===== src/rtl/booth_r4_seq_mul.sv =====
// Sequential radix-4 (modified Booth) multiplier, WIDTH/2+1 steps per product, start/busy/done handshake.
// Optional macro BOOTH_MAC_EN adds acc_en: the finished product is added into result instead of replacing it.
module booth_r4_seq_mul #(
    parameter int WIDTH = 8
) (
    input  logic                 clk,
    input  logic                 rst,
    input  logic                 start,
    input  logic [WIDTH-1:0]     x,
    input  logic [WIDTH-1:0]     multiplier,
    input  logic                 signed_mode,
`ifdef BOOTH_MAC_EN
    input  logic                 acc_en,
`endif
    output logic                 busy,
    output logic                 done,
    output logic [2*WIDTH-1:0]   result
);

    localparam int AW = 2*WIDTH + 4;
    localparam int MW = WIDTH + 2;
    localparam int N  = WIDTH/2 + 1;
    localparam int CW = $clog2(N + 1);

    generate
        if ((WIDTH % 2) != 0 || WIDTH < 4) begin : g_bad_width
            $error("booth_r4_seq_mul: WIDTH must be even and >= 4");
        end
    endgenerate

    typedef enum logic [1:0] {IDLE, CALC, FINISH} state_t;

    state_t                state, state_nxt;
    logic signed [AW-1:0]  acc;
    logic signed [AW-1:0]  mcand;
    logic [MW-1:0]         mplr;
    logic                  mprev;
    logic [CW-1:0]         cnt;
    logic                  accept;
    logic                  last;
    logic [2*WIDTH-1:0]    prod;
`ifdef BOOTH_MAC_EN
    logic                  mac_q;
`endif

    // Booth-4 digit selection; the caller supplies the multiplicand already scaled by 4^i
    function automatic logic signed [AW-1:0] booth_pp(input logic [2:0] trip,
                                                      input logic signed [AW-1:0] m);
        case (trip)
            3'b001, 3'b010: booth_pp = m;
            3'b011:         booth_pp = m <<< 1;
            3'b100:         booth_pp = -(m <<< 1);
            3'b101, 3'b110: booth_pp = -m;
            default:        booth_pp = '0;
        endcase
    endfunction

    assign accept = start && (state != CALC);
    assign last   = (state == CALC) && (cnt == '0);
    assign prod   = acc[2*WIDTH-1:0];
    assign busy   = (state == CALC);
    assign done   = (state == FINISH);

    always_ff @(posedge clk or posedge rst) begin
        if (rst) state <= IDLE;
        else     state <= state_nxt;
    end

    always_comb begin
        state_nxt = state;
        case (state)
            IDLE:    if (start) state_nxt = CALC;
            CALC:    if (cnt == '0) state_nxt = FINISH;
            FINISH:  state_nxt = start ? CALC : IDLE;
            default: state_nxt = IDLE;
        endcase
    end

    // Multiplicand shifts left by two and multiplier right by two each step, so the
    // current triplet is always {mplr[1:0], mprev}; the cnt==0 cycle only hands off to FINISH.
    always_ff @(posedge clk or posedge rst) begin
        if (rst) begin
            acc   <= '0;
            mcand <= '0;
            mplr  <= '0;
            mprev <= 1'b0;
            cnt   <= '0;
`ifdef BOOTH_MAC_EN
            mac_q <= 1'b0;
`endif
        end else if (accept) begin
            acc   <= '0;
            mcand <= signed_mode ? {{(AW-WIDTH){x[WIDTH-1]}}, x} : {{(AW-WIDTH){1'b0}}, x};
            mplr  <= signed_mode ? {{2{multiplier[WIDTH-1]}}, multiplier} : {2'b00, multiplier};
            mprev <= 1'b0;
            cnt   <= CW'(N);
`ifdef BOOTH_MAC_EN
            mac_q <= acc_en;
`endif
        end else if (state == CALC && cnt != '0) begin
            acc   <= acc + booth_pp({mplr[1:0], mprev}, mcand);
            mcand <= mcand <<< 2;
            mprev <= mplr[1];
            mplr  <= mplr >> 2;
            cnt   <= cnt - 1'b1;
        end
    end

    always_ff @(posedge clk or posedge rst) begin
        if (rst) begin
            result <= '0;
        end else if (last) begin
`ifdef BOOTH_MAC_EN
            result <= mac_q ? result + prod : prod;
`else
            result <= prod;
`endif
        end
    end

endmodule


===== config.mk =====
export PLATFORM = ihp-sg13g2
export DESIGN_NAME = booth_r4_seq_mul
export DESIGN_NICKNAME = d
export VERILOG_FILES = /design/src/rtl/booth_r4_seq_mul.sv
export SDC_FILE = /design/constraint.sdc
export NUM_CORES = 1
export LEC_CHECK = 0
export CAP_MARGIN = 20
export CORE_MARGIN = 20
export CORE_UTILIZATION = 58
export CTS_CLUSTER_DIAMETER = 40
export CTS_CLUSTER_SIZE = 7
export DETAILED_ROUTE_END_ITERATION = 7
export DONT_BUFFER_PORTS = 1
export MAX_ROUTING_LAYER = Metal4
export PLACE_DENSITY = 0.79
export SETUP_SLACK_MARGIN = 0.02
export SLEW_MARGIN = 40
export SYNTH_ARGS = -nofsm -noshare
export SYNTH_HDL_FRONTEND = slang
export SYNTH_SLANG_ARGS = --single-unit

===== constraint.sdc =====
create_clock -name clk -period 2.08 [get_ports clk]
set_input_delay 0.104 -clock clk [delete_from_list [all_inputs] [get_ports clk]]
set_output_delay 0.104 -clock clk [all_outputs]
set_load 0.1 [all_outputs]

==> results.md, run 1 <==
* Synth area leader: dfrbpq_1
* Fmax achieved at 419 MHz
* Reg2reg path depth at 16
* Clock transition at path regs at 0.03 ns
* CP startpoint kind: register
* Total GRT Usage at 14.6%
* Initial DRC count at 475
* Worst skew pair latency at 0.33 ns
* Critical path origin: mcand[1]
* CP Class: register to register
* Synthesis Warnings at 1
* Vias per std cell at 6.86
* Vias in the first global route at 5636
* RePlAce Congestion at 0.610
* # DRC at 0
* CTS Sinks at 63
* Total number of vias at 6188
* DP Wirelength at 15400 um
* Worst r2r src: mcand[1]
* Mux cell area share after synthesis at 5.05%
* Register bit count reported by yosys at 63
* Bufs on Longest Clock Path at 2
* Post-synth top area share at 33.0%
* Area Growth Syn to Fin at 24.6%
* Gr ovfl total at 0
* Crit. End Element: register
* Largest net degree at the start of global routing at 17
* First-pass GRT wire length at 35500 um
* CTS H-tree lvls at 4
* Fillers at 624
* CTS tree: built
* # Taps at 0
* Synth area leaders: dfrbpq_1 33%, o21ai_1 8.3%, a221oi_1 5.1%, mux2_1 5.0%, nand2_1 4.9%
* Rows at 32
* RSZ-0062 raised after global routing: true
* Final-report hold violation count at 0
* Footprint of the multi-input gates at 0.00547 mm^2
* HP Class: primary input to asynchronous set/reset pin
* Initial antenna violation count at 0
* Wire length on Metal2 at 11700 um
* ANT cells at 0
* Worst-margin pin slew at 0.456 ns
* Area of the die at 0.0279 mm^2
* Initial core utilization at 61.0%
* Worst Skew at 0.00497 ns
* Pins over their fanout limit at 1
* Routed wl Metal3 at 8130 um
* Port buffer count at 0
* DR pass1 iterations at 5
* Tcrit/Tclk final at 115%
* Pins over their slew limit at 0
* Post-synthesis compound-gate area fraction at 24.0%
* XOR/XNOR share of the synthesized area at 2.17%
* Max-Cap Viols at 0
* Final setup fails at 8
* Average wire per standard cell at 24.6 um
* Critical path arrival at 2.59 ns
* Die Y at 167 um
* Outcome: finished, violations left
* Synthesized instance count at 683
* End-of-flow core utilization at 76.0%
* Slew headroom at 81.8%
* Final wirelength at 22200 um
* Tmin final at 2.39 ns
* Final nets at 923
* Main combinational cell family by area after synthesis: simple AND/OR/NAND/NOR gates
* Failing checks: max-fanout violations, negative setup slack
* Top_reg_cell synth: dfrbpq_1
* Crit path max fanout at 8
* Critical Path RT at 2.28 ns
* Metal4 WL at 2300 um
* Core Box Area at 0.0153 mm^2
* Commonest non-fill, non-tap cell in the layout: buf_1
* Share of layout cells above drive strength 1 at 13.5%
* Netlist cell types at 36
* Post-route setup TNS at -1.89 ns
* Top Ports at 38
* Post-route ant nets at 0
* Most frequent cells in the layout: 193 x buf_1, 85 x o21ai_1, 60 x nand2_1
* CTS Root Cell: buf_4
* Syn Area/Cell at 13.7 um^2
* Mapped Nets at 703
* Post-synthesis sequential area ratio at 33.0%
* Pre-CTS setup slack at -0.385 ns
* Num CTS Buffers at 17
* Final WS setup at -0.306 ns
* Die X at 167 um
* Reg area at 0.00309 mm^2
* Cell Area, Synth at 0.00935 mm^2
* Area share of and/or/nand/nor cells after synthesis at 25.7%
-- critical path: stages, from the launching register on --
cell	delay [ns]
dfrbpq_2	0.21
nor4_2	0.22
buf_4	0.19
buf_1	0.08
nand3_1	0.13
a21oi_1	0.15
o21ai_1	0.11
a22oi_1	0.12
nand2_1	0.09
o21ai_1	0.16
buf_2	0.14
o21ai_1	0.08
buf_2	0.10
a221oi_1	0.17
nor3_2	0.08
or3_1	0.16
a22oi_1	0.09
-- path summary, 6_finish.rpt --
path	end	slack (ns)
worst max-delay path	acc[11]	-0.31
worst min-delay path	cnt[1]	0.03
worst max register to register	acc[11]	-0.31
worst min register to register	state[0]	0.31
max in group asynchronous	acc[12]	1.48
min in group clk	cnt[0]	0.03
-- layout make-up --
class	instances	share of cell area, %
sequential	63	26.6
timing repair buffer	269	20.9
inverter	45	2.15
clock inverter	1	0.0467
clock buffer	17	3.37
multi-input combinational	507	47.0
-- registers in the layout (all words and copies together) (netlist names) --
register,cells
cnt,3
mplr,9
state,2
result,16
mcand,16
acc,16
mprev,1
-- logic make-up (layout without fill, tap and decap cells) --
kind of cell / after synthesis / after routing
muxes: 26 / 26
and+or+nand+nor: 257 / 257
buffers and inverters: 113 / 332
xor gates and xnor gates: 14 / 14
AOI/OAI and AO/OA: 210 / 210
DFF: 63 / 63
-- stage by stage --
stage	instance area [um^2]	instances	hold WS [ns]
finish	11600	902	0.0280
global route	11600	902	0.0227
CTS	11500	894	0.00440
detailed placement	10300	818	0.212
global placement	10300	817	0.204
floorplan	9390	683	0.200
-- synth_stat cells (2+ instances only) --
| library cell | number |
|---|---|
| o21ai_1 | 85 |
| dfrbpq_1 | 63 |
| nand2_1 | 63 |
| inv_1 | 43 |
| buf_1 | 41 |
| a22oi_1 | 36 |
| nor2_1 | 35 |
| a21oi_1 | 33 |
| a221oi_1 | 33 |
| mux2_1 | 26 |
| nand3_1 | 21 |
| nor3_1 | 20 |
| a21o_1 | 19 |
| nor2b_1 | 19 |
| nand2b_1 | 17 |
| and2_1 | 13 |
| buf_2 | 13 |
| nand3b_1 | 11 |
| nand4_1 | 11 |
| or2_1 | 11 |
| buf_4 | 8 |
| or3_1 | 8 |
| xnor2_1 | 8 |
| nor4_1 | 7 |
| and3_1 | 6 |
| nor4_2 | 6 |
| xor2_1 | 6 |
| buf_8 | 5 |
| or4_1 | 5 |
| a21oi_2 | 4 |
| inv_2 | 2 |
-- layer usage --
layer	vias to the layer above	global-route usage (%)	part of all wire, %
Metal1	2936	-	-
Metal2	2809	29.7	53
Metal3	443	13.7	37
Metal4	0	0.770	10
Metal5	-	-	0
-- what timing repair did --
| action | 4_1_cts | 5_1_grt |
|---|---|---|
| hold buffers | 18 | 0 |
| endpoints found under the hold margin | 18 | 0 |
| endpoints found under the setup margin | 9 | 12 |
| pin swaps | 36 | 45 |
| setup buffers | 43 | 16 |
| resized for setup | 35 | 23 |
Power of run 1 is left out: the tool's default activity adds up to more than one toggle a clock period on the data nets, which glitch-free logic cannot reach.
==> inputs of run 2 (changes only) <==
BUFFER_PORTS_ARGS = -buffer_cell sg13g2_buf_1   (was not set)
CORE_UTILIZATION = 56   (was 58)
DONT_BUFFER_PORTS = not set   (was 1)
PLACE_DENSITY = 0.8   (was 0.79)
==> run 2 against run 1 <==
Net effect:
- the flow still finishes with violations (max-fanout violations, negative setup slack)
- sequential share of layout area increased by 0.47 points
- critical path type unchanged
- design area decreased by 1.7%
- flip-flop and latch count unchanged
- global-route usage decreased by 0.34 points
- largest cell class unchanged
- register-to-register slack about the same
- utilization decreased by 4.6 points
- highest routed layer unchanged
- die area increased by 2.7%
- wire length decreased by 1.8%
- critical path depth increased by 1
==> results.md, run 2 (synthesized netlist as in run 1, its figures left out) <==
* Post-route ant nets at 0 (unchanged)
* Failing checks: max-fanout violations, negative setup slack (unchanged)
* Area Growth Syn to Fin at 22.5% (was 24.6%)
* Final wirelength at 21800 um (was 22200 um)
* Max-Cap Viols at 0 (unchanged)
* Crit. End Element: register (unchanged)
* Pins over their fanout limit at 1 (unchanged)
* Clock transition at path regs at 0.03 ns (about the same)
* Initial DRC count at 477 (was 475)
* Vias per std cell at 6.70 (was 6.86)
* CP startpoint kind: register (unchanged)
* Critical Path RT at 2.29 ns (was 2.28 ns)
* Num CTS Buffers at 17 (unchanged)
* Die Y at 169 um (was 167 um)
* Rows at 33 (was 32)
* CTS Sinks at 63 (unchanged)
* Top Ports at 38 (unchanged)
* Die X at 169 um (was 167 um)
* Largest registers: acc (16), mcand (16), result (16) (unchanged)
* Commonest non-fill, non-tap cell in the layout: buf_1 (unchanged)
* Initial core utilization at 58.2% (was 61.0%)
* DP Wirelength at 15500 um (was 15400 um)
* Final WS setup at -0.305 ns (was -0.306 ns)
* Average wire per standard cell at 24.3 um (was 24.6 um)
* Share of layout cells above drive strength 1 at 11.2% (was 13.5%)
* CTS Root Cell: buf_4 (unchanged)
* CTS tree: built (unchanged)
* Largest net degree at the start of global routing at 17 (unchanged)
* Post-route setup TNS at -1.84 ns (was -1.89 ns)
* CP Class: register to register (unchanged)
* Vias in the first global route at 5619 (was 5636)
* Worst Skew at 0.00578 ns (was 0.00497 ns)
* Worst-margin pin slew at 0.439 ns (was 0.456 ns)
* Tmin final at 2.39 ns (about the same)
* Gr ovfl total at 0 (unchanged)
* RSZ-0062 raised after global routing: true (unchanged)
* Core Box Area at 0.0160 mm^2 (was 0.0153 mm^2)
* Crit path max fanout at 8 (unchanged)
* ANT cells at 0 (unchanged)
* First-pass GRT wire length at 34900 um (was 35500 um)
* DR pass1 iterations at 5 (unchanged)
* Total GRT Usage at 14.3% (was 14.6%)
* Initial antenna violation count at 0 (unchanged)
* CTS H-tree lvls at 4 (unchanged)
* Worst skew pair latency at 0.33 ns (about the same)
* # DRC at 0 (unchanged)
* Port buffer count at 37 (was 0)
* Fmax achieved at 419 MHz (about the same)
* Final-report hold violation count at 0 (unchanged)
* Final setup fails at 9 (was 8)
* Pins over their slew limit at 0 (unchanged)
* RePlAce Congestion at 0.595 (was 0.610)
* Tcrit/Tclk final at 115% (about the same)
* Most frequent cells in the layout: 202 x buf_1, 85 x o21ai_1, 61 x nand2_1 (was 193 x buf_1, 85 x o21ai_1, 60 x nand2_1)
* Outcome: finished, violations left (unchanged)
* Critical path arrival at 2.59 ns (about the same)
* Bufs on Longest Clock Path at 2 (unchanged)
* HP Class: primary input to register (was primary input to asynchronous set/reset pin)
* Final nets at 915 (was 923)
* # Taps at 0 (unchanged)
* Slew headroom at 82.5% (was 81.8%)
* Total number of vias at 5988 (was 6188)
* Area of the die at 0.0286 mm^2 (was 0.0279 mm^2)
* Post-route cell area at 0.0114 mm^2 (was 0.0116 mm^2)
* Placed cell areas at 0.0104 mm^2 (was 0.0103 mm^2)
[run 2: changes by cell type in the layout (fill, tap and decap cells not counted), sizes merged]
cell / previous run / this run
dlygate4sd3: 18 / 17
buf: 268 / 261
[run 2: stage by stage]
step	hold slack, ns	utilization (%)	cells	setup WS (ns)
2_1_floorplan	0.200	-	683	-0.0241
3_3_place_gp	0.266	65.1	840	-0.202
3_5_place_dp	0.263	65.1	840	-0.315
4_1_cts	0.00681	70.5	884	-0.220
5_1_grt	0.0185	71.3	894	-0.443
6_report	0.0233	71.3	894	-0.305
[run 2: what timing repair did]
item	4_1_cts	5_1_grt
gates resized for setup	23	18
setup endpoints to repair	9	11
setup buffers	9	11
hold buffers	17	0
hold endpoints to repair	17	0
pin swaps	26	23
[run 2: cell type report]
| type | count | area (um^2) |
|---|---|---|
| Multi-Input combinational cell | 507 | 5440 |
| Fill cell | 729 | 4600 |
| Sequential cell | 63 | 3100 |
| Timing Repair Buffer | 261 | 2270 |
| Clock buffer | 17 | 392 |
| Inverter | 45 | 249 |
| Clock inverter | 1 | 5.44 |
[run 2: path summary, 6_finish.rpt]
kind / cells after the start / start / slack (ns) / endpoint
max: 17 / mcand[0] / -0.31 / acc[13]
min: 3 / x[5] / 0.02 / mcand[5]
max reg2reg: 17 / mcand[0] / -0.31 / acc[13]
min reg2reg: 1 / state[0] / 0.30 / state[0]
max in group asynchronous: 4 / rst / 1.44 / mcand[15]
min in group asynchronous: 2 / rst / 0.04 / result[4]
[run 2: layer usage]
metal,vias to the layer above,global-route usage (%),wire (um)
Metal5,-,-,0
Metal4,0,1.12,2170
Metal3,366,13.1,8020
Metal2,2711,29.0,11600
Metal1,2911,-,-
[run 2: critical path: stages, from the launching register on]
cell      delay [ns]
dfrbpq_2        0.20
buf_1           0.08
nor4_2          0.16
buf_2           0.14
buf_8           0.09
a221oi_1        0.07
nor4_2          0.16
buf_2           0.13
a21oi_2         0.09
a22oi_1         0.12
nand2_1         0.08
o21ai_1         0.17
buf_2           0.15
or4_1           0.10
nand4_1         0.17
nor3_2          0.14
and2_1          0.11
mux2_1          0.10
Power of run 2 is left out for the same reason.
==> inputs of run 3 (changes only) <==
CORE_UTILIZATION = 62   (was 56)
PLACE_DENSITY = 0.84   (was 0.8)
clock period = 2.7 ns   (was 2.08 ns; I/O delays follow)
==> run 3 against run 2 <==
Net effect:
- the run ends with max-fanout violations unresolved
- via count decreased by 7.3%
- count of clock-buffer cells in the layout is the same
- flip-flop and latch count did not move
- design area shrank 11%
- setup slack improved by 0.49 ns
- worst hold slack improved by 0.0029 ns
- critical path depth decreased by 4
- non-clock buffer count decreased by 118
- register-to-register slack improved by 0.49 ns
- maximum frequency is 5.3% lower
- critical path type unchanged
==> results.md, run 3 (synthesized netlist as in run 1, its figures left out) <==
* Outcome: finished, violations left (unchanged)
* Failing checks: max-fanout violations (was max-fanout violations, negative setup slack)
* Worst skew pair latency at 0.33 ns (about the same)
* Largest net degree at the start of global routing at 17 (unchanged)
* CP startpoint kind: register (unchanged)
* CTS Root Cell: buf_4 (unchanged)
* ANT cells at 0 (unchanged)
* Critical path arrival at 2.72 ns (was 2.59 ns)
* Tmin final at 2.52 ns (was 2.39 ns)
* Fillers at 656 (was 729)
* Share of layout cells above drive strength 1 at 5.15% (was 11.2%)
* Fmax achieved at 397 MHz (was 419 MHz)
* Largest registers: acc (16), mcand (16), result (16) (unchanged)
* Top Ports at 38 (unchanged)
* Vias per std cell at 7.15 (was 6.70)
* Crit path max fanout at 8 (unchanged)
* CTS tree: built (unchanged)
* Area Growth Syn to Fin at 9.45% (was 22.5%)
* Max-Cap Viols at 0 (unchanged)
* Crit. End Element: register (unchanged)
* DR pass1 iterations at 4 (was 5)
* Commonest non-fill, non-tap cell in the layout: buf_1 (unchanged)
* Critical Path RT at 2.90 ns (was 2.29 ns)
* Routed wl Metal3 at 7830 um (was 8020 um)
* Post-route ant nets at 0 (unchanged)
* HP Class: primary input to register (unchanged)
* Final nets at 797 (was 915)
* Initial DRC count at 423 (was 477)
* Pins over their fanout limit at 1 (unchanged)
* Most frequent cells in the layout: 122 x buf_1, 85 x o21ai_1, 63 x nand2_1, 63 x dfrbpq_1, 44 x inv_1 (was 202 x buf_1, 85 x o21ai_1, 61 x nand2_1)
* # Taps at 0 (unchanged)
* Pins over their slew limit at 0 (unchanged)
* Die Y at 163 um (was 169 um)
* Core Box Area at 0.0143 mm^2 (was 0.0160 mm^2)
* Vias in the first global route at 5096 (was 5619)
* Gr ovfl total at 0 (unchanged)
* Wire length on Metal2 at 10300 um (was 11600 um)
* Total GRT Usage at 14.1% (was 14.3%)
* First-pass GRT wire length at 31900 um (was 34900 um)
* Worst Skew at 0.00408 ns (was 0.00578 ns)
* CP Class: register to register (unchanged)
* RSZ-0062 raised after global routing: false (was true)
* CTS Sinks at 63 (unchanged)
* Initial antenna violation count at 0 (unchanged)
* Area of the die at 0.0265 mm^2 (was 0.0286 mm^2)
* Rows at 31 (was 33)
* Final-report hold violation count at 0 (unchanged)
* Final setup fails at 0 (was 9)
* # DRC at 0 (unchanged)
* Tcrit/Tclk final at 93.3% (was 115%)
* Slew headroom at 82.3% (was 82.5%)
* DP Wirelength at 14500 um (was 15500 um)
* Total number of vias at 5552 (was 5988)
* CTS H-tree lvls at 4 (unchanged)
* Initial core utilization at 65.2% (was 58.2%)
* Num CTS Buffers at 17 (unchanged)
* End-of-flow core utilization at 71.3% (about the same)
* Die X at 163 um (was 169 um)
* Worst-margin pin slew at 0.443 ns (was 0.439 ns)
* Post-route setup TNS at 0 ns (was -1.84 ns)
* Clock transition at path regs at 0.03 ns (about the same)
* RePlAce Congestion at 0.590 (was 0.595)
* Final wirelength at 19800 um (was 21800 um)
* Metal4 WL at 1630 um (was 2170 um)
* Bufs on Longest Clock Path at 2 (unchanged)
* Port buffer count at 37 (unchanged)
* Average wire per standard cell at 25.5 um (was 24.3 um)
run 3: routing by layer:
layer,track usage [%],share of wire (%)
Metal5,-,0
Metal4,0.607,8.2
Metal3,13.9,40
Metal2,27.8,52
run 3: critical path: stages (launching register included):
cell	delay, ns
dfrbpq_1	0.23
or4_1	0.30
buf_2	0.16
buf_1	0.11
nor4_2	0.19
mux2_1	0.23
a22oi_1	0.12
nor2_1	0.07
or4_2	0.23
or3_2	0.22
a22oi_1	0.18
nor4_2	0.11
mux2_1	0.15
nand4_1	0.11
run 3: layout make-up:
class | count | area [um^2] | area share, %
sequential | 63 | 3090 | 30.2
clock buffer | 17 | 392 | 3.83
clock inverter | 1 | 5.44 | 0.0532
multi-input combinational | 507 | 5320 | 52.0
timing repair buffer | 143 | 1180 | 11.5
inverter | 45 | 249 | 2.43
run 3: timing repair:
item | in CTS | in global routing
hold endpoints to repair | 13 | 0
gates resized for setup | 0 | 4
setup buffers | 0 | 12
setup endpoints to repair | 0 | 7
hold buffers | 14 | 0
run 3: path summary, 6_finish.rpt:
kind / endpoint / slack [ns] / cells after the start / start
max in group asynchronous: acc[8] / 1.84 / 5 / rst
hold / removal: mcand[3] / 0.03 / 3 / x[3]
setup reg to reg: acc[15] / 0.18 / 13 / mcand[2]
setup / recovery: acc[15] / 0.18 / 13 / mcand[2]
hold reg to reg: cnt[1] / 0.31 / 2 / cnt[1]
min in group asynchronous: mcand[1] / 0.17 / 2 / rst
run 3: per-stage QoR:
stage	hold slack (ns)	area [um^2]	instances	setup slack, ns
floorplan	0.231	9350	683	0.515
global placement	0.286	9500	732	0.230
detailed placement	0.290	9500	732	0.0877
CTS	0.00624	10100	764	0.0416
global route	0.0346	10200	776	0.0374
finish	0.0263	10200	776	0.181
Power of run 3 is left out for the same reason.
